The PDK used here is ASAP7 with modified .lib files: the timing, capacitance and power values were changed, while the .lef, .gds and wire RC files are unchanged. All results below are for the modified .lib, and differ from what the original PDK gives.

$ cat src/rtl/mesh_term_nic.sv
// Terminal NIC for one mesh router port: host TX requests are packed into router
// packets and queued in a FWFT FIFO; router ejections drain into a one-entry RX register.
module mesh_term_nic #(
    parameter int          ROWS       = 4,
    parameter int          COLUMNS    = 4,
    parameter int          PAKG_SIZE  = 32,
    parameter int          FIFO_DEPTH = 16,
    parameter logic [7:0]  BDCST      = 8'hFF,
    parameter logic [3:0]  TERM_ROW   = 4'd0,
    parameter logic [3:0]  TERM_COL   = 4'd0
) (
    input  logic                  clk_i,
    input  logic                  rst_i,
    input  logic                  tx_valid_i,
    output logic                  tx_ready_o,
    input  logic [3:0]            tx_row_i,
    input  logic [3:0]            tx_col_i,
    input  logic                  tx_mode_i,
    input  logic [PAKG_SIZE-18:0] tx_payload_i,
    output logic                  pndng_o,
    output logic [PAKG_SIZE-1:0]  data_out_o,
    input  logic                  popin_i,
    input  logic                  pndng_i,
    input  logic [PAKG_SIZE-1:0]  data_in_i,
    output logic                  pop_o,
    output logic                  rx_valid_o,
    output logic [PAKG_SIZE-1:0]  rx_data_o,
    output logic                  rx_misroute_o,
    input  logic                  rx_ready_i,
    output logic [15:0]           tx_count_o,
    output logic [15:0]           rx_count_o,
    output logic [15:0]           err_count_o
);

    // state    | meaning
    // RX_EMPTY | no packet held, any pending router packet is popped
    // RX_HOLD  | packet held for host, replaced only when host accepts it
    typedef enum logic {RX_EMPTY, RX_HOLD} rx_state_t;

    localparam int AW = $clog2(FIFO_DEPTH);

    logic [PAKG_SIZE-1:0] mem [FIFO_DEPTH];
    logic [AW-1:0]        wr_ptr, rd_ptr;
    logic [AW:0]          count;
    logic                 run_q;
    rx_state_t            rx_state;

    logic                 full, empty, push, pop_ok, empty_pop, mis_in;
    logic [3:0]           cap_row, cap_col;
    logic [PAKG_SIZE-1:0] tx_pkt;

    function automatic logic [15:0] sat_add(input logic [15:0] a, input logic [1:0] b);
        logic [16:0] s;
        s = {1'b0, a} + {15'd0, b};
        return s[16] ? 16'hFFFF : s[15:0];
    endfunction

    assign full      = (count == (AW+1)'(FIFO_DEPTH));
    assign empty     = (count == '0);
    // run_q keeps the host and router handshakes quiet until the first edge after reset
    assign tx_ready_o = run_q && !full;
    assign push      = tx_valid_i && tx_ready_o;
    assign pop_ok    = popin_i && !empty;
    assign empty_pop = popin_i && empty;
    assign tx_pkt    = {8'h00, tx_row_i, tx_col_i, tx_mode_i, tx_payload_i};

    assign pndng_o    = !empty;
    assign data_out_o = mem[rd_ptr];

    assign cap_row = data_in_i[PAKG_SIZE-9:PAKG_SIZE-12];
    assign cap_col = data_in_i[PAKG_SIZE-13:PAKG_SIZE-16];
    // out-of-range row/col can only matter if the terminal id itself is out of range
    assign mis_in  = ({cap_row, cap_col} != BDCST) &&
                     (({cap_row, cap_col} != {TERM_ROW, TERM_COL}) ||
                      (int'(cap_row) >= ROWS) || (int'(cap_col) >= COLUMNS));
    assign pop_o   = run_q && pndng_i && ((rx_state == RX_EMPTY) || rx_ready_i);

    always_ff @(posedge clk_i) begin
        if (push)
            mem[wr_ptr] <= tx_pkt;
    end

    always_ff @(posedge clk_i or negedge rst_i) begin
        if (!rst_i) begin
            run_q      <= 1'b0;
            wr_ptr     <= '0;
            rd_ptr     <= '0;
            count      <= '0;
            tx_count_o <= '0;
        end else begin
            run_q <= 1'b1;
            if (push)
                wr_ptr <= wr_ptr + 1'b1;
            if (pop_ok) begin
                rd_ptr     <= rd_ptr + 1'b1;
                tx_count_o <= sat_add(tx_count_o, 2'd1);
            end
            case ({push, pop_ok})
                2'b10:   count <= count + 1'b1;
                2'b01:   count <= count - 1'b1;
                default: count <= count;
            endcase
        end
    end

    always_ff @(posedge clk_i or negedge rst_i) begin
        if (!rst_i) begin
            rx_state      <= RX_EMPTY;
            rx_valid_o    <= 1'b0;
            rx_data_o     <= '0;
            rx_misroute_o <= 1'b0;
            rx_count_o    <= '0;
            err_count_o   <= '0;
        end else begin
            if (pop_o) begin
                rx_state      <= RX_HOLD;
                rx_valid_o    <= 1'b1;
                rx_data_o     <= data_in_i;
                rx_misroute_o <= mis_in;
                rx_count_o    <= sat_add(rx_count_o, 2'd1);
            end else if ((rx_state == RX_HOLD) && rx_ready_i) begin
                rx_state   <= RX_EMPTY;
                rx_valid_o <= 1'b0;
            end
            err_count_o <= sat_add(err_count_o,
                                   {1'b0, pop_o && mis_in} + {1'b0, empty_pop});
        end
    end

endmodule

$ cat config.mk
export PLATFORM = asap7
export DESIGN_NAME = mesh_term_nic
export DESIGN_NICKNAME = d
export VERILOG_FILES = /design/src/rtl/mesh_term_nic.sv
export SDC_FILE = /design/constraint.sdc
export NUM_CORES = 1
export LEC_CHECK = 0
export ABC_AREA = 1
export BC_NLDM_LIB_FILES = /design/modified/asap7sc7p5t_AO_RVT_FF_nldm_211120.lib /design/modified/asap7sc7p5t_INVBUF_RVT_FF_nldm_220122.lib /design/modified/asap7sc7p5t_OA_RVT_FF_nldm_211120.lib /design/modified/asap7sc7p5t_SIMPLE_RVT_FF_nldm_211120.lib /design/modified/asap7sc7p5t_SEQ_RVT_FF_nldm_220123.lib
export BUFFER_PORTS_ARGS = -buffer_cell BUFx2_ASAP7_75t_R
export CAP_MARGIN = 20
export CORE_MARGIN = 3
export CORE_UTILIZATION = 55
export CORNER = BC
export CTS_CLUSTER_DIAMETER = 40
export DETAILED_ROUTE_END_ITERATION = 8
export GPL_ROUTABILITY_DRIVEN = 0
export PLACE_DENSITY_LB_ADDON = 0.3
export SLEW_MARGIN = 30
export SYNTH_ARGS = -nofsm -noshare
export SYNTH_HDL_FRONTEND = slang
export SYNTH_SLANG_ARGS = --single-unit
$ cat constraint.sdc
# times in ps, capacitances in fF
create_clock -name clk_i -period 473 [get_ports clk_i]
set_clock_uncertainty 20 [all_clocks]
set_input_delay 47.3 -clock clk_i [delete_from_list [all_inputs] [get_ports clk_i]]
set_output_delay 47.3 -clock clk_i [all_outputs]
set_load 5 [all_outputs]
$ cat asap7_excerpts/config.mk
# Excerpt of asap7/config.mk
# A value set with ?= is a default, which the design's own settings replace.
export DONT_USE_CELLS          = *x1p*_ASAP7* *xp*_ASAP7*
export DONT_USE_CELLS          += SDF* ICG*
export PLACE_DENSITY ?= 0.60
export MIN_ROUTING_LAYER       ?= M2
export MIN_CLK_ROUTING_LAYER   ?= M4
export MAX_ROUTING_LAYER       ?= M7
$ cat asap7_excerpts/tech.lef
# Excerpt of asap7/lef/asap7_tech_1x_201209.lef
LAYER M2
  TYPE ROUTING ;
  DIRECTION HORIZONTAL ;
  WIDTH 0.018 ;
  PITCH 0.045 0.036 ;
END M2
LAYER M3
  TYPE ROUTING ;
  DIRECTION VERTICAL ;
  PITCH 0.036 ;
  WIDTH 0.018 ;
END M3
LAYER M4
  TYPE ROUTING ;
  DIRECTION HORIZONTAL ;
  PITCH 0.048 ;
  WIDTH 0.024 ;
END M4
LAYER M5
  TYPE ROUTING ;
  DIRECTION VERTICAL ;
  PITCH 0.048 ;
  WIDTH 0.024 ;
END M5
LAYER M6
  TYPE ROUTING ;
  DIRECTION HORIZONTAL ;
  PITCH 0.064 ;
  WIDTH 0.032 ;
END M6
LAYER M7
  TYPE ROUTING ;
  DIRECTION VERTICAL ;
  PITCH 0.064 ;
  WIDTH 0.032 ;
  TYPE ROUTING ;
  DIRECTION VERTICAL ;
END M7
# Excerpt of asap7/lef/asap7sc7p5t_28_R_1x_220121a.lef
SITE asap7sc7p5t
  CLASS CORE ;
  SIZE 0.054 BY 0.270 ;
END asap7sc7p5t
$ cat asap7_excerpts/setRC.tcl
# Excerpt of asap7/setRC.tcl
# kohm/um and fF/um, for estimates until the routed wires are extracted.
set_layer_rc -layer M2 -resistance 4.62311E-02 -capacitance 1.84542E-01
set_layer_rc -layer M3 -resistance 3.63251E-02 -capacitance 1.53955E-01
set_layer_rc -layer M4 -resistance 2.03083E-02 -capacitance 1.89434E-01
set_layer_rc -layer M5 -resistance 1.93005E-02 -capacitance 1.71593E-01
set_layer_rc -layer M6 -resistance 1.18619E-02 -capacitance 1.76146E-01
set_layer_rc -layer M7 -resistance 1.25311E-02 -capacitance 1.47030E-01
set_wire_rc -signal -resistance 3.23151E-02 -capacitance 1.73323E-01
set_wire_rc -clock -resistance 5.13971E-02 -capacitance 1.44549E-01
$ cat asap7_excerpts/modified/cells.lib
/* Modified .lib (not the original ASAP7 values) */
/* An excerpt, not the whole library; the values are the modified ones that the flow read. Cells:
   for some kinds of gate, the type with the most instances after synthesis of the first run. It
   also covers part of the worst setup path after layout of the first run. Delay tables are given
   for some arcs of that path, cut to the rows and columns near its slews and loads. Further tables
   are examples, with their first few index points only. All files have the units and conditions of
   the first. Other cells, attributes and tables are omitted. */
/* /design/modified/asap7sc7p5t_AO_RVT_FF_nldm_211120.lib (modified) */
library (asap7sc7p5t_AO_RVT_FF_nldm_211120) {
  delay_model : table_lookup;
  capacitive_load_unit (1,ff);
  leakage_power_unit : "1pW";
  time_unit : "1ps";
  voltage_unit : "1V";
  input_threshold_pct_fall : 50;
  input_threshold_pct_rise : 50;
  nom_voltage : 0.77;
  output_threshold_pct_fall : 50;
  output_threshold_pct_rise : 50;
  slew_lower_threshold_pct_fall : 10;
  slew_lower_threshold_pct_rise : 10;
  slew_upper_threshold_pct_fall : 90;
  slew_upper_threshold_pct_rise : 90;
  lu_table_template (delay_template_7x7_x1) {
    variable_1 : input_net_transition;
    variable_2 : total_output_net_capacitance;
  }
  cell (AO21x1_ASAP7_75t_R) {
    area : 0.08748;
    leakage_power () {
      value : 77.9143;
    }
    pin (Y) {
      direction : output;
      function : "(A1 * A2) + (B)";
      timing () {
        related_pin : "A1";
        timing_sense : positive_unate;
        timing_type : combinational;
        cell_rise (delay_template_7x7_x1) {
          index_1 ("5, 10, 20");
          index_2 ("0.72, 1.44");
          values ( \
            "19.6888, 23.321", \
            "21.0907, 24.7288", \
            "23.4118, 27.1165" \
          );
        }
      }
    }
    pin (A1) {
      direction : input;
      capacitance : 0.595208;
      rise_capacitance : 0.595208;
      fall_capacitance : 0.587133;
    }
    pin (A2) {
      direction : input;
      capacitance : 0.608806;
      rise_capacitance : 0.608806;
      fall_capacitance : 0.608641;
    }
    pin (B) {
      direction : input;
      capacitance : 0.609084;
      rise_capacitance : 0.601745;
      fall_capacitance : 0.609084;
    }
  }
}
/* /design/modified/asap7sc7p5t_INVBUF_RVT_FF_nldm_220122.lib (modified) */
library (asap7sc7p5t_INVBUF_RVT_FF_nldm_211120) {
  lu_table_template (delay_template_7x7_x1) {
    variable_1 : input_net_transition;
    variable_2 : total_output_net_capacitance;
  }
  cell (BUFx10_ASAP7_75t_R) {
    area : 0.20412;
    pin (Y) {
      direction : output;
      function : "A";
      timing () {
        related_pin : "A";
        timing_sense : positive_unate;
        timing_type : combinational;
        cell_fall (delay_template_7x7_x1) {
          index_1 ("10, 20");
          index_2 ("23.04, 46.08, 92.16");
          values ( \
            "33.4109, 42.3739, 59.0429", \
            "38.2745, 47.236, 63.917" \
          );
        }
      }
    }
    pin (A) {
      direction : input;
      capacitance : 1.09503;
      rise_capacitance : 1.09372;
      fall_capacitance : 1.09503;
    }
  }
  cell (BUFx2_ASAP7_75t_R) {
    area : 0.0729;
    leakage_power () {
      value : 106.984;
    }
    pin (Y) {
      direction : output;
      function : "A";
      timing () {
        related_pin : "A";
        timing_sense : positive_unate;
        timing_type : combinational;
        cell_rise (delay_template_7x7_x1) {
          index_1 ("5, 10, 20");
          index_2 ("2.88, 5.76");
          values ( \
            "21.81, 27.7155", \
            "24.0219, 29.9311", \
            "27.9363, 33.8305" \
          );
        }
      }
    }
    pin (A) {
      direction : input;
      capacitance : 0.473174;
      rise_capacitance : 0.473174;
      fall_capacitance : 0.472899;
    }
  }
  cell (INVx1_ASAP7_75t_R) {
    area : 0.04374;
    leakage_power () {
      value : 45.9888;
    }
    pin (Y) {
      direction : output;
      function : "!A";
      timing () {
        related_pin : "A";
        timing_sense : negative_unate;
        timing_type : combinational;
        cell_rise (delay_template_7x7_x1) {
          index_1 ("5, 10, 20");
          index_2 ("0.72, 1.44, 2.88");
          values ( \
            "7.05284, 9.73459, 14.9859", \
            "9.05991, 12.0182, 17.2458", \
            "11.9003, 15.8298, 22.0218" \
          );
        }
      }
    }
    pin (A) {
      direction : input;
      capacitance : 0.642693;
      rise_capacitance : 0.642657;
      fall_capacitance : 0.642693;
    }
  }
}
/* /design/modified/asap7sc7p5t_OA_RVT_FF_nldm_211120.lib (modified) */
library (asap7sc7p5t_OA_RVT_FF_nldm_211120) {
  lu_table_template (delay_template_7x7_x1) {
    variable_1 : input_net_transition;
    variable_2 : total_output_net_capacitance;
  }
  power_lut_template (power_template_7x7_x1) {
    variable_1 : input_transition_time;
    variable_2 : total_output_net_capacitance;
  }
  cell (OAI21x1_ASAP7_75t_R) {
    area : 0.11664;
    leakage_power () {
      value : 133.699;
    }
    pin (Y) {
      direction : output;
      function : "(!A1 * !A2) + (!B)";
      timing () {
        related_pin : "A2";
        timing_sense : negative_unate;
        timing_type : combinational;
        cell_fall (delay_template_7x7_x1) {
          index_1 ("10, 20");
          index_2 ("0.72, 1.44");
          values ( \
            "7.60308, 9.31271", \
            "9.0348, 10.9665" \
          );
        }
      }
      internal_power () {
        related_pin : "B";
        when : "(!A1 * A2)";
        rise_power (power_template_7x7_x1) {
          index_1 ("5, 10, 20");
          index_2 ("0.72, 1.44, 2.88");
          values ( \
            "0.537997, 0.5484, 0.562868", \
            "0.525534, 0.531811, 0.545075", \
            "0.525683, 0.530447, 0.53541" \
          );
        }
      }
    }
    pin (A1) {
      direction : input;
      capacitance : 1.01615;
      rise_capacitance : 1.01615;
      fall_capacitance : 1.00443;
    }
    pin (A2) {
      direction : input;
      capacitance : 0.884714;
      rise_capacitance : 0.88364;
      fall_capacitance : 0.884714;
    }
    pin (B) {
      direction : input;
      capacitance : 1.13069;
      rise_capacitance : 1.13018;
      fall_capacitance : 1.13069;
    }
  }
}
/* /design/modified/asap7sc7p5t_SIMPLE_RVT_FF_nldm_211120.lib (modified) */
library (asap7sc7p5t_SIMPLE_RVT_FF_nldm_250407) {
  lu_table_template (delay_template_7x7) {
    variable_1 : input_net_transition;
    variable_2 : total_output_net_capacitance;
  }
  power_lut_template (power_template_7x7) {
    variable_1 : input_transition_time;
    variable_2 : total_output_net_capacitance;
  }
  cell (AND2x2_ASAP7_75t_R) {
    area : 0.08748;
    cell_leakage_power : 107.84;
    leakage_power () {
      value : 107.84;
    }
    pin (Y) {
      direction : output;
      function : "(A * B)";
      timing () {
        related_pin : "A";
        timing_sense : positive_unate;
        timing_type : combinational;
        cell_rise (delay_template_7x7) {
          index_1 ("5, 10, 20");
          index_2 ("1.44, 2.88");
          values ( \
            "19.4975, 22.8361", \
            "20.7989, 24.1343", \
            "23.1215, 26.4746" \
          );
        }
      }
    }
    pin (A) {
      direction : input;
      capacitance : 0.650356;
      rise_capacitance : 0.650356;
      fall_capacitance : 0.637371;
    }
    pin (B) {
      direction : input;
      capacitance : 0.663563;
      rise_capacitance : 0.66256;
      fall_capacitance : 0.663563;
    }
  }
  cell (FAx1_ASAP7_75t_R) {
    area : 0.20412;
    cell_leakage_power : 158.519;
    leakage_power () {
      value : 158.519;
    }
    pin (CON) {
      direction : output;
      function : "(!A * !B) + (!A * !CI) + (!B * !CI)";
      timing () {
        related_pin : "A";
        timing_sense : negative_unate;
        timing_type : combinational;
        cell_rise (delay_template_7x7) {
          index_1 ("5, 10, 20");
          index_2 ("0.72, 1.44");
          values ( \
            "16.7149, 21.2129", \
            "18.3265, 22.8397", \
            "21.2746, 25.7875" \
          );
        }
      }
    }
    pin (SN) {
      direction : output;
      function : "(A * B * !CI) + (A * !B * CI) + (!A * B * CI) + (!A * !B * !CI)";
    }
    pin (A) {
      direction : input;
      capacitance : 1.59376;
      rise_capacitance : 1.59376;
      fall_capacitance : 1.59229;
    }
    pin (B) {
      direction : input;
      capacitance : 1.74874;
      rise_capacitance : 1.74619;
      fall_capacitance : 1.74874;
    }
    pin (CI) {
      direction : input;
      capacitance : 1.28801;
      rise_capacitance : 1.28625;
      fall_capacitance : 1.28801;
    }
  }
  cell (NAND2x1_ASAP7_75t_R) {
    area : 0.08748;
    cell_leakage_power : 56.9578;
    leakage_power () {
      value : 56.9578;
    }
    pin (Y) {
      direction : output;
      function : "(!A) + (!B)";
      timing () {
        related_pin : "A";
        timing_sense : negative_unate;
        timing_type : combinational;
        cell_rise (delay_template_7x7) {
          index_1 ("80, 160");
          index_2 ("0.72, 1.44");
          values ( \
            "20.8169, 24.5338", \
            "29.3714, 34.3043" \
          );
        }
      }
      internal_power () {
        related_pin : "B";
        rise_power (power_template_7x7) {
          index_1 ("5, 10");
          index_2 ("0.72, 1.44");
          values ( \
            "0.227913, 0.249183", \
            "0.20787, 0.226324" \
          );
        }
      }
    }
    pin (A) {
      direction : input;
      capacitance : 1.20846;
      rise_capacitance : 1.20846;
      fall_capacitance : 1.17075;
    }
    pin (B) {
      direction : input;
      capacitance : 1.21022;
      rise_capacitance : 1.20841;
      fall_capacitance : 1.21022;
    }
  }
  cell (NOR2x1_ASAP7_75t_R) {
    area : 0.08748;
    cell_leakage_power : 58.2586;
    leakage_power () {
      value : 58.2586;
    }
    pin (Y) {
      direction : output;
      function : "(!A * !B)";
      timing () {
        related_pin : "B";
        timing_sense : negative_unate;
        timing_type : combinational;
        cell_rise (delay_template_7x7) {
          index_1 ("10, 20, 40");
          index_2 ("0.72, 1.44, 2.88");
          values ( \
            "6.46866, 8.29849, 11.6562", \
            "8.0245, 10.4742, 14.4042", \
            "10.1089, 13.2931, 18.4246" \
          );
        }
      }
    }
    pin (A) {
      direction : input;
      capacitance : 0.838869;
      rise_capacitance : 0.810618;
      fall_capacitance : 0.838869;
    }
    pin (B) {
      direction : input;
      capacitance : 0.850226;
      rise_capacitance : 0.850226;
      fall_capacitance : 0.848717;
    }
  }
  cell (OR4x1_ASAP7_75t_R) {
    area : 0.10206;
    cell_leakage_power : 53.9492;
    leakage_power () {
      value : 53.9492;
    }
    pin (Y) {
      direction : output;
      function : "(A) + (B) + (C) + (D)";
      timing () {
        related_pin : "A";
        timing_sense : positive_unate;
        timing_type : combinational;
        cell_rise (delay_template_7x7) {
          index_1 ("5, 10");
          index_2 ("0.72, 1.44");
          values ( \
            "9.86772, 11.9051", \
            "11.2776, 13.3175" \
          );
        }
      }
    }
    pin (A) {
      direction : input;
      capacitance : 0.702915;
      rise_capacitance : 0.702915;
      fall_capacitance : 0.701257;
    }
    pin (B) {
      direction : input;
      capacitance : 0.6566;
      rise_capacitance : 0.644294;
      fall_capacitance : 0.6566;
    }
    pin (C) {
      direction : input;
      capacitance : 0.655197;
      rise_capacitance : 0.641643;
      fall_capacitance : 0.655197;
    }
    pin (D) {
      direction : input;
      capacitance : 0.674574;
      rise_capacitance : 0.659837;
      fall_capacitance : 0.674574;
    }
  }
  cell (TIEHIx1_ASAP7_75t_R) {
    area : 0.04374;
    cell_leakage_power : 1.02052;
    leakage_power () {
      value : 1.02052;
    }
    pin (H) {
      direction : output;
      function : "1";
    }
  }
  cell (XOR2x2_ASAP7_75t_R) {
    area : 0.16038;
    cell_leakage_power : 187.687;
    leakage_power () {
      value : 187.687;
    }
    pin (Y) {
      direction : output;
      function : "(A * !B) + (!A * B)";
      timing () {
        related_pin : "A";
        timing_sense : non_unate;
        timing_type : combinational;
        cell_rise (delay_template_7x7) {
          index_1 ("5, 10");
          index_2 ("1.44, 2.88, 5.76");
          values ( \
            "28.1651, 31.3172, 36.6832", \
            "29.9542, 33.1114, 38.4762" \
          );
        }
      }
    }
    pin (A) {
      direction : input;
      capacitance : 1.04562;
      rise_capacitance : 0.964655;
      fall_capacitance : 1.04562;
    }
    pin (B) {
      direction : input;
      capacitance : 1.13583;
      rise_capacitance : 1.13583;
      fall_capacitance : 1.12896;
    }
  }
}
/* /design/modified/asap7sc7p5t_SEQ_RVT_FF_nldm_220123.lib (modified) */
library (asap7sc7p5t_SEQ_RVT_FF_nldm_220123) {
  lu_table_template (delay_template_7x7) {
    variable_1 : input_net_transition;
    variable_2 : total_output_net_capacitance;
  }
  power_lut_template (passive_power_template_7x1) {
    variable_1 : input_transition_time;
  }
  cell (DFFASRHQNx1_ASAP7_75t_R) {
    area : 0.37908;
    pin (QN) {
      direction : output;
      function : "IQN";
      timing () {
        related_pin : "CLK";
        timing_sense : non_unate;
        timing_type : rising_edge;
        cell_fall (delay_template_7x7) {
          index_1 ("5, 10, 20");
          index_2 ("0.72, 1.44, 2.88");
          values ( \
            "59.8967, 66.3227, 76.6808", \
            "62.4095, 68.8438, 79.203", \
            "67.0052, 73.4292, 83.8025" \
          );
        }
      }
    }
    pin (CLK) {
      direction : input;
      capacitance : 0.488057;
      rise_capacitance : 0.488057;
      fall_capacitance : 0.487869;
    }
    pin (D) {
      direction : input;
      capacitance : 0.604726;
      rise_capacitance : 0.604726;
      fall_capacitance : 0.601896;
    }
    pin (RESETN) {
      direction : input;
      capacitance : 0.778822;
      rise_capacitance : 0.778822;
      fall_capacitance : 0.776294;
    }
    pin (SETN) {
      direction : input;
      capacitance : 1.12953;
      rise_capacitance : 1.12725;
      fall_capacitance : 1.12953;
    }
    ff (IQN,IQNN) {
      clear : "!SETN";
      clocked_on : "CLK";
      next_state : "!D";
      preset : "!RESETN";
    }
  }
  cell (DFFHQNx1_ASAP7_75t_R) {
    area : 0.2916;
    leakage_power () {
      value : 128.093;
    }
    pin (QN) {
      direction : output;
      function : "IQN";
    }
    pin (CLK) {
      direction : input;
      capacitance : 0.50635;
      rise_capacitance : 0.501926;
      fall_capacitance : 0.50635;
      internal_power () {
        when : "(!D * !QN)";
        fall_power (passive_power_template_7x1) {
          index_1 ("5, 10");
          values ( \
            "0.532855, 0.528554" \
          );
        }
      }
    }
    pin (D) {
      direction : input;
      capacitance : 0.602709;
      rise_capacitance : 0.602709;
      fall_capacitance : 0.600678;
    }
    ff (IQN,IQNN) {
      clocked_on : "CLK";
      next_state : "!D";
    }
  }
}
The following results are with the modified .lib, not the original.
**The excerpt's cells in the synthesized netlist of the first run**

Cells by type:

| cell type | number | total area (µm²) |
|---|---|---|
| NAND2x1 | 772 | 67.535 |
| INVx1 | 447 | 19.552 |
| DFFHQNx1 | 384 | 111.974 |
| OAI21x1 | 363 | 42.340 |
| NOR2x1 | 266 | 23.270 |
| BUFx2 | 149 | 10.862 |
| DFFASRHQNx1 | 96 | 36.392 |
| AO21x1 | 62 | 5.424 |
| XOR2x2 | 14 | 2.245 |
| OR4x1 | 10 | 1.021 |
| AND2x2 | 9 | 0.787 |
| FAx1 | 3 | 0.612 |
| TIEHIx1 | 1 | 0.044 |
| other types (23) | 479 | 55.477 |
| total | 3055 | 377.535 |

**Worst setup path after layout of the first run, arc by arc**

With extracted wires. A load is pins plus wire; the timer also models wire resistance, so a delay can differ from the table's value at that load.

- Path type: flip-flop to output port
- Clock arrival at the launching flip-flop: 108.4 ps

Arcs:

| cell type | pins | edges | wire delay to the input (ps) | slew at the input (ps) | load capacitance (fF) | arc delay (ps) | output arrival (ps) |
|---|---|---|---|---|---|---|---|
| DFFASRHQNx1 | CLK to QN | rise to fall | 0.0 | 18.3 | 1.20 | 70.4 | 178.8 |
| BUFx6f | A to Y | fall to fall | 0.1 | 28.5 | 6.34 | 28.8 | 207.8 |
| BUFx10 | A to Y | fall to fall | 1.0 | 14.4 | 66.49 | 36.9 | 245.7 |
| NAND2x1 | A to Y | fall to rise | 38.4 | 131.1 | 0.53 | 25.1 | 309.2 |
| OA211x2 | B to Y | rise to rise | 0.0 | 25.0 | 1.19 | 25.3 | 334.5 |
| NOR3x1 | A to Y | rise to fall | 0.1 | 13.3 | 1.10 | 8.6 | 343.2 |
| NOR2x1 | B to Y | fall to rise | 0.1 | 13.2 | 0.93 | 7.6 | 350.9 |
| OAI21x1 | A2 to Y | rise to fall | 0.1 | 11.7 | 1.28 | 9.2 | 360.1 |
| NAND2x1 | B to Y | fall to rise | 0.1 | 29.1 | 0.63 | 10.2 | 370.5 |
| BUFx2 | A to Y | rise to rise | 0.1 | 11.0 | 5.69 | 29.5 | 400.1 |

- Arrival: 401.3 ps
- Data required time: 405.7 ps
- Slack: 4.4 ps

The following results are with the modified .lib, not the original.
==> impl_metrics.json, run 1 <==
{
  "critPathArrivalTime_ps": 401,
  "io_buffers": 170,
  "fmax_ghz": 2.134,
  "cap_viol_max_count": 0,
  "num_io_pins": 179,
  "r2r_setup_slack_ps": 42,
  "clkPwrFrac_pct": 16.4,
  "cts_buffer_depth": 3,
  "fin_ws_ps": 4.356,
  "clock_sinks": 480,
  "hold_path_class": "input port to flop",
  "grt_max_degree": 70,
  "yosysUniqueCellTypes": 36,
  "final_util_pct": 62.59,
  "p_int_uw": 4576,
  "required_ps": 406,
  "design_area_um2": 424.0,
  "synth_top_area_share_pct": 29.66,
  "row_count": 96,
  "postSynthAreaPerCell_um2": 0.1236,
  "p_sw_uw": 3275,
  "cts-root-buf": "BUFx8",
  "status": "completed",
  "regToRegStartpoint": "rx_state",
  "cts_made_buffers": 30,
  "num_antenna_cells": 0,
  "leakage_uw": 0.2668,
  "vias": 26920,
  "drt_iter0_drc": 383,
  "whs_ps": 2.195,
  "swShare_pct": 41.71,
  "seqPwrFrac_pct": 29.8,
  "clk_latency_ps": 110,
  "finalNetCount": 3540,
  "async_flop_share_pct": 20.00,
  "start_util_pct": 55.73,
  "relSlewSlack_pct": 24.29,
  "via_per_inst": 7.201,
  "power_density_mw_per_mm2": 18520,
  "die_w_um": 32.20,
  "critPathLaunchType": "flop",
  "rsz0062_at_grt": "yes",
  "critical_path.startpoint": "rd_ptr[0]",
  "crit_path_max_fanout": 65,
  "syn-cell-area_um2": 377.5,
  "grt_pass1_wl_um": 13690,
  "ys.flop_type": "DFFHQNx1",
  "tightest_slew_ps": 242.3,
  "dpl_cell_area_um2": 388.0,
  "ys_top_cells_by_area": "DFFHQNx1 (30%), NAND2x1 (18%), OAI21x1 (11%)",
  "drt-total-wl_um": 9248,
  "area_growth_pct": 12.31,
  "syn_inst": 3055,
  "ir_drop_v": 0.007728,
  "fp.coreArea_um2": 677.4,
  "end_kind": "output port",
  "firstDrtPassIters": 4,
  "crit_type": "flop to output port",
  "drc_errors": 0,
  "final_max_slew_viol_count": 0,
  "cts_tree": "built",
  "path_clk_slew_ps": 18,
  "yosysWarnings": 1,
  "htree_levels": 1,
  "synthTopCellsByCount": "NAND2x1 (772), INVx1 (447), DFFHQNx1 (384)",
  "synth_seq_area_share_pct": 39.30,
  "yosysMostFrequentCell": "NAND2x1",
  "period_share_pct": 99.08,
  "die_area_mm2": 0.001037,
  "yosys.area.top_type": "DFFHQNx1",
  "hold_viol_final": 0,
  "hpwlAfterDp_um": 5511,
  "drive_gt1_share_pct": 26.34,
  "power_frac_comb_pct": 53.8,
  "hp-start": "tx_valid_i",
  "synth-seq-cells": 480,
  "min_period_ps": 468.6,
  "dp.cells": 3397,
  "post-place-ws_ps": 60.85,
  "grt_usage_pct": 10.25,
  "first_global_vias": 24580,
  "instances_no_fill": 3738,
  "die_y_um": 32.20,
  "ant_nets": 0,
  "overflow": 0,
  "wl_per_cell_um": 2.474,
  "setup_viol": 0
}
-- final timing paths --
| check | to | depth (start not counted) |
|---|---|---|
| setup / recovery | data_out_o[11] | 9 |
| hold / removal | wr_ptr[0] | 6 |
| setup reg to reg | err_count_o[14] | 13 |
| hold reg to reg | mem[3][12] | 1 |
| max in group asynchronous | err_count_o[5] | 9 |
| min in group asynchronous | rx_data_o[11] | 7 |
-- what timing repair did --
action                     CTS  global route
setup buffers                9             1
gates resized for setup     28            28
hold buffers               267             3
pin swaps                    1             7
hold endpoints to repair   481             6
setup endpoints to repair   24            22
gates cloned                 2             3
-- registers in the layout (all words and copies together), names as in the netlist --
name           cells
mem              384
rx_data_o         32
err_count_o       16
rx_count_o        16
tx_count_o        16
count              5
rd_ptr             4
wr_ptr             4
run_q              1
rx_misroute_o      1
rx_state           1
-- cells by family after synthesis --
group,synth area share (%)
simple gates,27.54
flops,39.30
compound gates,21.57
other cells,0.02317
xor+xnor,0.6797
buf+inv,10.72
fa+ha+maj,0.1622
-- critical path, stage by stage, from the launching register on --
cell,delay [ps]
DFFASRHQNx1,70
BUFx6f,29
BUFx10,37
NAND2x1,25
OA211x2,25
NOR3x1,9
NOR2x1,8
OAI21x1,9
NAND2x1,10
BUFx2,30
-- power by group through the flow --
stage	Clock (uW)	Combinational, uW	Sequential [uW]
floorplan	0	3470	2330
global placement	0	4000	2380
detailed placement	0	4030	2390
CTS	1290	4170	2340
global route	1340	4410	2370
finish	1290	4220	2340
-- metrics by stage --
stage | power (uW) | setup TNS, ps
floorplan | 5801 | 0
global placement | 6376 | 0
detailed placement | 6422 | 0
CTS | 7803 | -0.06090
global route | 8118 | -26.18
finish | 7851 | 0
-- layout make-up --
class,count,area [um2]
Fill cell,3352,253.4
Multi-Input combinational cell,1888,189.2
Sequential cell,480,148.4
Timing Repair Buffer,519,42.46
Inverter,451,19.87
Clock buffer,45,11.81
Tap cell,241,7.028
Tie cell,105,4.593
Clock inverter,9,0.6853
-- per-layer routing --
layer,share of wire [%],routed length [um],up-vias,global-route usage [%]
M1,-,-,10150,-
M2,34,3116,14800,22.67
M3,50,4614,1795,21.75
M4,14,1264,179,3.474
M5,2.7,252,0,1.671
M6,0,0,0,0
M7,0,0,-,0
-- cells in the final DEF, fill, tap and decap left out, types with 8 or more instances in the layout --
master	count
AND2x2	9
AO21x1	62
BUFx16f	33
BUFx2	441
BUFx3	37
BUFx6f	30
DFFASRHQNx1	96
DFFHQNx1	384
INVx1	447
INVx2	9
NAND2x1	765
NAND2x2	11
NOR2x1	264
NOR2x2	10
NOR3x1	40
OA211x2	81
OA21x2	205
OAI21x1	363
OAI22x1	12
OR4x1	10
TIEHIx1	97
TIELOx1	8
XOR2x2	14
(Power assumes the default switching activity.)
==> run 2, diff against run 1 <==
--- a/config.mk
+++ b/config.mk
@@ -15,6 +15,7 @@
 export CTS_CLUSTER_DIAMETER = 40
 export DETAILED_ROUTE_END_ITERATION = 8
 export GPL_ROUTABILITY_DRIVEN = 0
+export GPL_TIMING_DRIVEN = 0
 export PLACE_DENSITY_LB_ADDON = 0.3
 export SLEW_MARGIN = 30
 export SYNTH_ARGS = -nofsm -noshare
The following results are with the modified .lib, not the original.
==> run 2 against run 1 <==
  * Cell area grew 3.3%
  * Non-clock buffer count increased by 156
  * Register-to-register slack got worse by 15 ps
  * Critical path type unchanged
==> impl_metrics.json, run 2 (synthesized netlist as in run 1, its figures left out) <==
{
  "die_y_um": 32.20,
  "clkPwrFrac_pct": 16.3,
  "grt_pass1_wl_um": 15510,
  "rsz0062_at_grt": "yes",
  "drt-total-wl_um": 10860,
  "grt_max_degree": 40,
  "cap_viol_max_count": 0,
  "ff_latch_area_um2": 148.4,
  "end_kind": "output port",
  "die_w_um": 32.20,
  "drive_gt1_share_pct": 29.26,
  "relSlewSlack_pct": 61.23,
  "setup_viol": 0,
  "final_cell_mix": "NAND2x1 (772), BUFx2 (540), INVx1 (444)",
  "finalNetCount": 3696,
  "ir_drop_v": 0.007490,
  "seqPwrFrac_pct": 28.3,
  "vias": 28660,
  "critPathLaunchType": "flop",
  "top_register": "mem",
  "drt_iter0_drc": 541,
  "min_period_ps": 467.6,
  "status": "completed",
  "fin_total_pwr_uw": 8270,
  "drc_errors": 0,
  "swShare_pct": 42.76,
  "via_per_inst": 7.357,
  "tightest_slew_ps": 124.1,
  "largest_reg_flops": 384,
  "hpwlAfterDp_um": 7902,
  "p_int_uw": 4734,
  "start_util_pct": 55.73,
  "overflow": 0,
  "cts_tree": "built",
  "fill_cells": 3358,
  "htree_levels": 1,
  "die_area_mm2": 0.001037,
  "period_share_pct": 98.86,
  "ant_nets": 0,
  "grt_usage_pct": 12.07,
  "firstDrtPassIters": 5,
  "io_buffers": 147,
  "fmax_ghz": 2.138,
  "multiInputGateArea_um2": 188.7,
  "final_max_slew_viol_count": 0,
  "first_global_vias": 25750,
  "required_ps": 406,
  "leakage_uw": 0.2830,
  "hold_path_class": "input port to flop",
  "hold_viol_final": 0,
  "crit_type": "flop to output port",
  "cts_made_buffers": 30,
  "power_density_mw_per_mm2": 18880,
  "final_common_cell": "NAND2x1",
  "top_regs": "mem x384, rx_data_o x32",
  "num_antenna_cells": 0,
  "clock_sinks": 480,
  "hold_depth": 6,
  "wl_per_cell_um": 2.788,
  "path_clk_slew_ps": 21,
  "cts-root-buf": "BUFx8",
  "fp.coreArea_um2": 677.4,
  "dp.cells": 3548,
  "num_io_pins": 179,
  "area_growth_pct": 16.03,
  "cts_buffer_depth": 3,
  "final_util_pct": 64.66,
  "p_sw_uw": 3536,
  "power_frac_comb_pct": 55.4,
  "rr_worst_depth": 13,
  "critPathArrivalTime_ps": 400,
  "instances_no_fill": 3895,
  "row_count": 96,
  "clk_latency_ps": 110,
  "crit_path_max_fanout": 10
}
[run 2: cell count changes in the layout (fill, tap and decap cells not counted), moves of 7 or more]
cell     before  now
BUFx2       441  540
BUFx3        37   74
BUFx4f        7   23
BUFx6f       30   22
BUFx12f       6   13
BUFx4         3   10
NAND2x1     765  772
NAND2x2      11    4
[run 2: power by group through the flow]
stage | logic [uW] | clock network (uW) | registers (uW)
floorplan | 3470 | 0 | 2330
global placement | 4230 | 0 | 2370
detailed placement | 4270 | 0 | 2380
CTS | 4440 | 1340 | 2340
global route | 4720 | 1390 | 2370
finish | 4580 | 1350 | 2340
[run 2: metal layers]
| metal | vias to the layer above | share of wire, % | global-route usage, % | wire length [um] |
|---|---|---|---|---|
| M3 | 2310 | 47 | 24.37 | 5119 |
| M1 | 10460 | - | - | - |
| M4 | 249 | 16 | 5.739 | 1778 |
| M5 | 8 | 3.7 | 2.579 | 402 |
| M6 | 0 | 0.092 | 0 | 10 |
| M7 | - | 0 | 0 | 0 |
| M2 | 15630 | 33 | 26.13 | 3549 |
[run 2: critical path, stage by stage (launching register included)]
cell and delay, ps:
DFFASRHQNx1 86, BUFx2 52, BUFx2 63, NOR2x1 26
NOR2x1 11, NOR2x1 13, BUFx3 30
[run 2: worst paths after layout]
path	from	to	slack, ps
setup / recovery	rd_ptr[2]	data_out_o[17]	5
hold / removal	data_in_i[0]	rx_data_o[0]	4
setup reg to reg	rx_state	err_count_o[7]	27
hold reg to reg	mem[15][15]	mem[15][15]	31
max in group asynchronous	rst_i	tx_count_o[5]	261
min in group asynchronous	rst_i	rx_data_o[12]	13
[run 2: timing repair]
item                                    4_1_cts  5_1_grt
pin swaps                                     0        1
hold buffers                                280        1
setup buffers                                 3        5
hold endpoints to repair                    524        1
cloned                                        0        3
endpoints found under the setup margin       24       33
resized for setup                            49       46
[run 2: area by class of cell]
type | count | area share [%]
buffer | 234 | 5.225
clock buffer | 46 | 2.846
clock inverter | 9 | 0.2596
inverter | 451 | 4.533
multi-input combinational | 1888 | 43.08
sequential | 480 | 33.87
tap | 241 | 1.604
tie | 105 | 1.048
timing repair buffer | 441 | 7.532
[run 2: per-stage QoR]
step | worst slack, ps | instance area [um2] | setup TNS, ps | hold slack (ps)
final | 5.380 | 438.1 | 0 | 3.765
after global routing | -3.147 | 438.1 | -11.30 | 0.8733
after CTS | -0.4071 | 435.9 | -0.6274 | 0.009631
after detailed placement | 23.12 | 400.5 | 0 | 31.49
after global placement | 26.24 | 399.8 | 0 | 30.88
after floorplan | 63.41 | 382.0 | 0 | -0.4216
==> run 3, diff against run 2 <==
--- a/config.mk
+++ b/config.mk
@@ -5,7 +5,6 @@
 export SDC_FILE = /design/constraint.sdc
 export NUM_CORES = 1
 export LEC_CHECK = 0
-export ABC_AREA = 1
 export BC_NLDM_LIB_FILES = /design/modified/asap7sc7p5t_AO_RVT_FF_nldm_211120.lib /design/modified/asap7sc7p5t_INVBUF_RVT_FF_nldm_220122.lib /design/modified/asap7sc7p5t_OA_RVT_FF_nldm_211120.lib /design/modified/asap7sc7p5t_SIMPLE_RVT_FF_nldm_211120.lib /design/modified/asap7sc7p5t_SEQ_RVT_FF_nldm_220123.lib
 export BUFFER_PORTS_ARGS = -buffer_cell BUFx2_ASAP7_75t_R
 export CAP_MARGIN = 20
The following results are with the modified .lib, not the original.
==> run 3 against run 2 <==
  * The flow now finishes with violations (negative setup slack)
  * Register-to-register slack worse by 15 ps
  * Final cell count is 17% lower
  * Via count is 15% lower
  * Fmax is 6.4% lower
  * Routed wire length is 22% lower
  * First-iteration DRC count is 10% higher
  * Cell area is 12% lower
  * Combinational power is 10% lower
  * Critical path type unchanged
  * Largest power group unchanged
  * Highest routed layer is now M5
==> impl_metrics.json, run 3 <==
{
  "drive_gt1_share_pct": 38.89,
  "setup_viol": 24,
  "multiInputGateArea_um2": 151.4,
  "path_clk_slew_ps": 21,
  "grt_max_degree": 30,
  "min_period_ps": 499.5,
  "power_density_mw_per_mm2": 20720,
  "yosysMostFrequentCell": "NAND2x1",
  "grt_pass1_wl_um": 12550,
  "clock_sinks": 480,
  "required_ps": 406,
  "hold_path_class": "input port to flop",
  "hold_viol_final": 0,
  "hpwlAfterDp_um": 6140,
  "start_util_pct": 55.89,
  "die_area_um2": 921.6,
  "num_antenna_cells": 0,
  "firstDrtPassIters": 5,
  "num_io_pins": 179,
  "overflow": 0,
  "top_register": "mem",
  "cts_tree": "built",
  "row_count": 89,
  "postSynthAreaPerCell_um2": 0.1321,
  "largest_reg_flops": 384,
  "final_cell_mix": "BUFx2 (493), NAND2x1 (436), DFFHQNx1 (384)",
  "yosysWarnings": 1,
  "die_w_um": 30.36,
  "rsz0062_at_grt": "yes",
  "syn-cell-area_um2": 326.3,
  "ys.flop_type": "DFFHQNx1",
  "clk_latency_ps": 109,
  "area_growth_pct": 18.23,
  "critPathArrivalTime_ps": 432,
  "ir_drop_v": 0.006552,
  "yosys.area.top_type": "DFFHQNx1",
  "relSlewSlack_pct": 65.51,
  "status": "finished, violations left",
  "finalNetCount": 3082,
  "fill_cells": 2825,
  "final_common_cell": "BUFx2",
  "die_y_um": 30.36,
  "final_max_slew_viol_count": 0,
  "cts-root-buf": "BUFx8",
  "crit_top_cell": "BUFx3",
  "crit_type": "flop to output port",
  "fmax_ghz": 2.002,
  "io_buffers": 145,
  "period_share_pct": 105.6,
  "critPathLaunchType": "flop",
  "drt_iter0_drc": 595,
  "grt_usage_pct": 10.56,
  "wl_per_cell_um": 2.640,
  "synthTopCellsByCount": "NAND2x1 (440), DFFHQNx1 (384), NOR2x1 (277)",
  "critPathTopFamily": "compound AO/OA/AOI/OAI gates",
  "htree_levels": 1,
  "tightest_slew_ps": 110.4,
  "async_flop_share_pct": 20.00,
  "violations": "negative setup slack",
  "ff_latch_area_um2": 148.4,
  "setup-tns-final_ps": -383.5,
  "slowest_stage": "DFFASRHQNx1",
  "leakage_uw": 0.2493,
  "slowest_delay_ps": 88,
  "vias": 24460,
  "synth-seq-cells": 480,
  "drt-total-wl_um": 8492,
  "cap_viol_max_count": 0,
  "syn_inst": 2471,
  "worst-path-buf-inv": 3,
  "cts_buffer_depth": 3,
  "synth_seq_area_share_pct": 45.47,
  "end_kind": "output port",
  "crit_path_cell_trace": "BUFx3 > AND2x4 > BUFx3 > AO33x2 > OA21x2 > AO21x1 > BUFx3",
  "yosysUniqueCellTypes": 38,
  "fp.coreArea_um2": 583.9,
  "top_regs": "mem x384, rx_data_o x32",
  "drc_errors": 0,
  "fin_ws_ps": -26.52,
  "crit_path_max_fanout": 10,
  "first_global_vias": 22100,
  "cts_made_buffers": 29,
  "ys_top_cells_by_area": "DFFHQNx1 (34%), NAND2x1 (12%), DFFASRHQNx1 (11%)",
  "synth_top_area_share_pct": 34.31,
  "via_per_inst": 7.603,
  "ant_nets": 0,
  "fin_total_pwr_uw": 7996,
  "final_util_pct": 66.07
}
-- run 3: cell types whose count changed after synthesis, moves of 48 or more --
cell / previous run / this run
NAND2x1: 772 / 440
AO21x2: 0 / 97
OAI21x1: 363 / 15
INVx1: 447 / 191
AO21x1: 62 / 243
OR3x1: 1 / 49
OA21x2: 205 / 156
AO33x2: 0 / 54
-- run 3: final timing paths --
check	cells past startpoint	slack, ps	endpoint	from
hold / removal	5	3	mem[15][7]	tx_payload_i[7]
min in group asynchronous	6	13	tx_count_o[14]	rst_i
setup reg to reg	11	13	err_count_o[8]	rx_state
setup / recovery	7	-27	data_out_o[3]	rd_ptr[2]
hold reg to reg	1	41	rx_count_o[15]	rx_count_o[15]
max in group asynchronous	9	243	rx_data_o[27]	rst_i
-- run 3: routing by layer --
layer	GRT usage (%)	wire length [um]	vias to the layer above
M7	0	0	-
M6	0	0	0
M5	2.185	269	0
M4	3.465	1171	197
M3	21.86	4134	1797
M2	23.66	2917	13370
M1	-	-	9098
-- run 3: cell families after synthesis --
group,share of synthesized area [%]
flip-flops,45.47
adder cells (fa/ha/maj),0.1877
AND/OR/NAND/NOR,24.17
buffers and inverters,8.315
XOR/XNOR,0.8355
other,0.02681
AO/OA/AOI/OAI,21.00
-- run 3: area by class of cell --
type / count / area share (%)
Inverter: 193 / 2.233
Tap cell: 178 / 1.345
Clock buffer: 40 / 2.823
Tie cell: 105 / 1.190
Clock inverter: 13 / 0.3741
Timing Repair Buffer: 411 / 8.450
Buffer: 221 / 5.884
Multi-Input combinational cell: 1576 / 39.25
Sequential cell: 480 / 38.45
-- run 3: stage by stage --
step / worst slack, ps / hold WS (ps) / instances / area (um2)
global placement: -51.32 / 40.22 / 2897 / 346.6
global route: -36.53 / 0.7743 / 3217 / 385.8
detailed placement: -55.01 / 31.92 / 2900 / 347.6
CTS: -24.25 / 0.1181 / 3207 / 383.9
floorplan: 14.04 / -0.4216 / 2574 / 330.8
finish: -26.52 / 2.914 / 3217 / 385.8
-- run 3: timing repair --
item,4_1_cts,5_1_grt
hold buffers,241,0
endpoints found under the setup margin,39,34
gates resized for setup,161,27
setup buffers,7,8
gates cloned,6,2
pin swaps,16,10
endpoints found under the hold margin,520,0
-- run 3: worst reg2reg max path, stage by stage, from the launching register on --
cell and delay, ps:
DFFASRHQNx1 74, NOR2x1 16, OR3x1 39, INVx3 25
AND3x4 38, FAx1 26, OR4x2 41, OR5x1 45
OR3x1 38, NOR2x1 13, BUFx2 35, AO21x1 28
-- run 3: power breakdown --
group	total (uW)	switching, uW	leakage (uW)	internal, uW
Clock	1240	543	0.0143	698
Combinational	4120	1960	0.178	2160
Sequential	2630	608	0.0565	2020
Total	8000	3110	0.249	4880
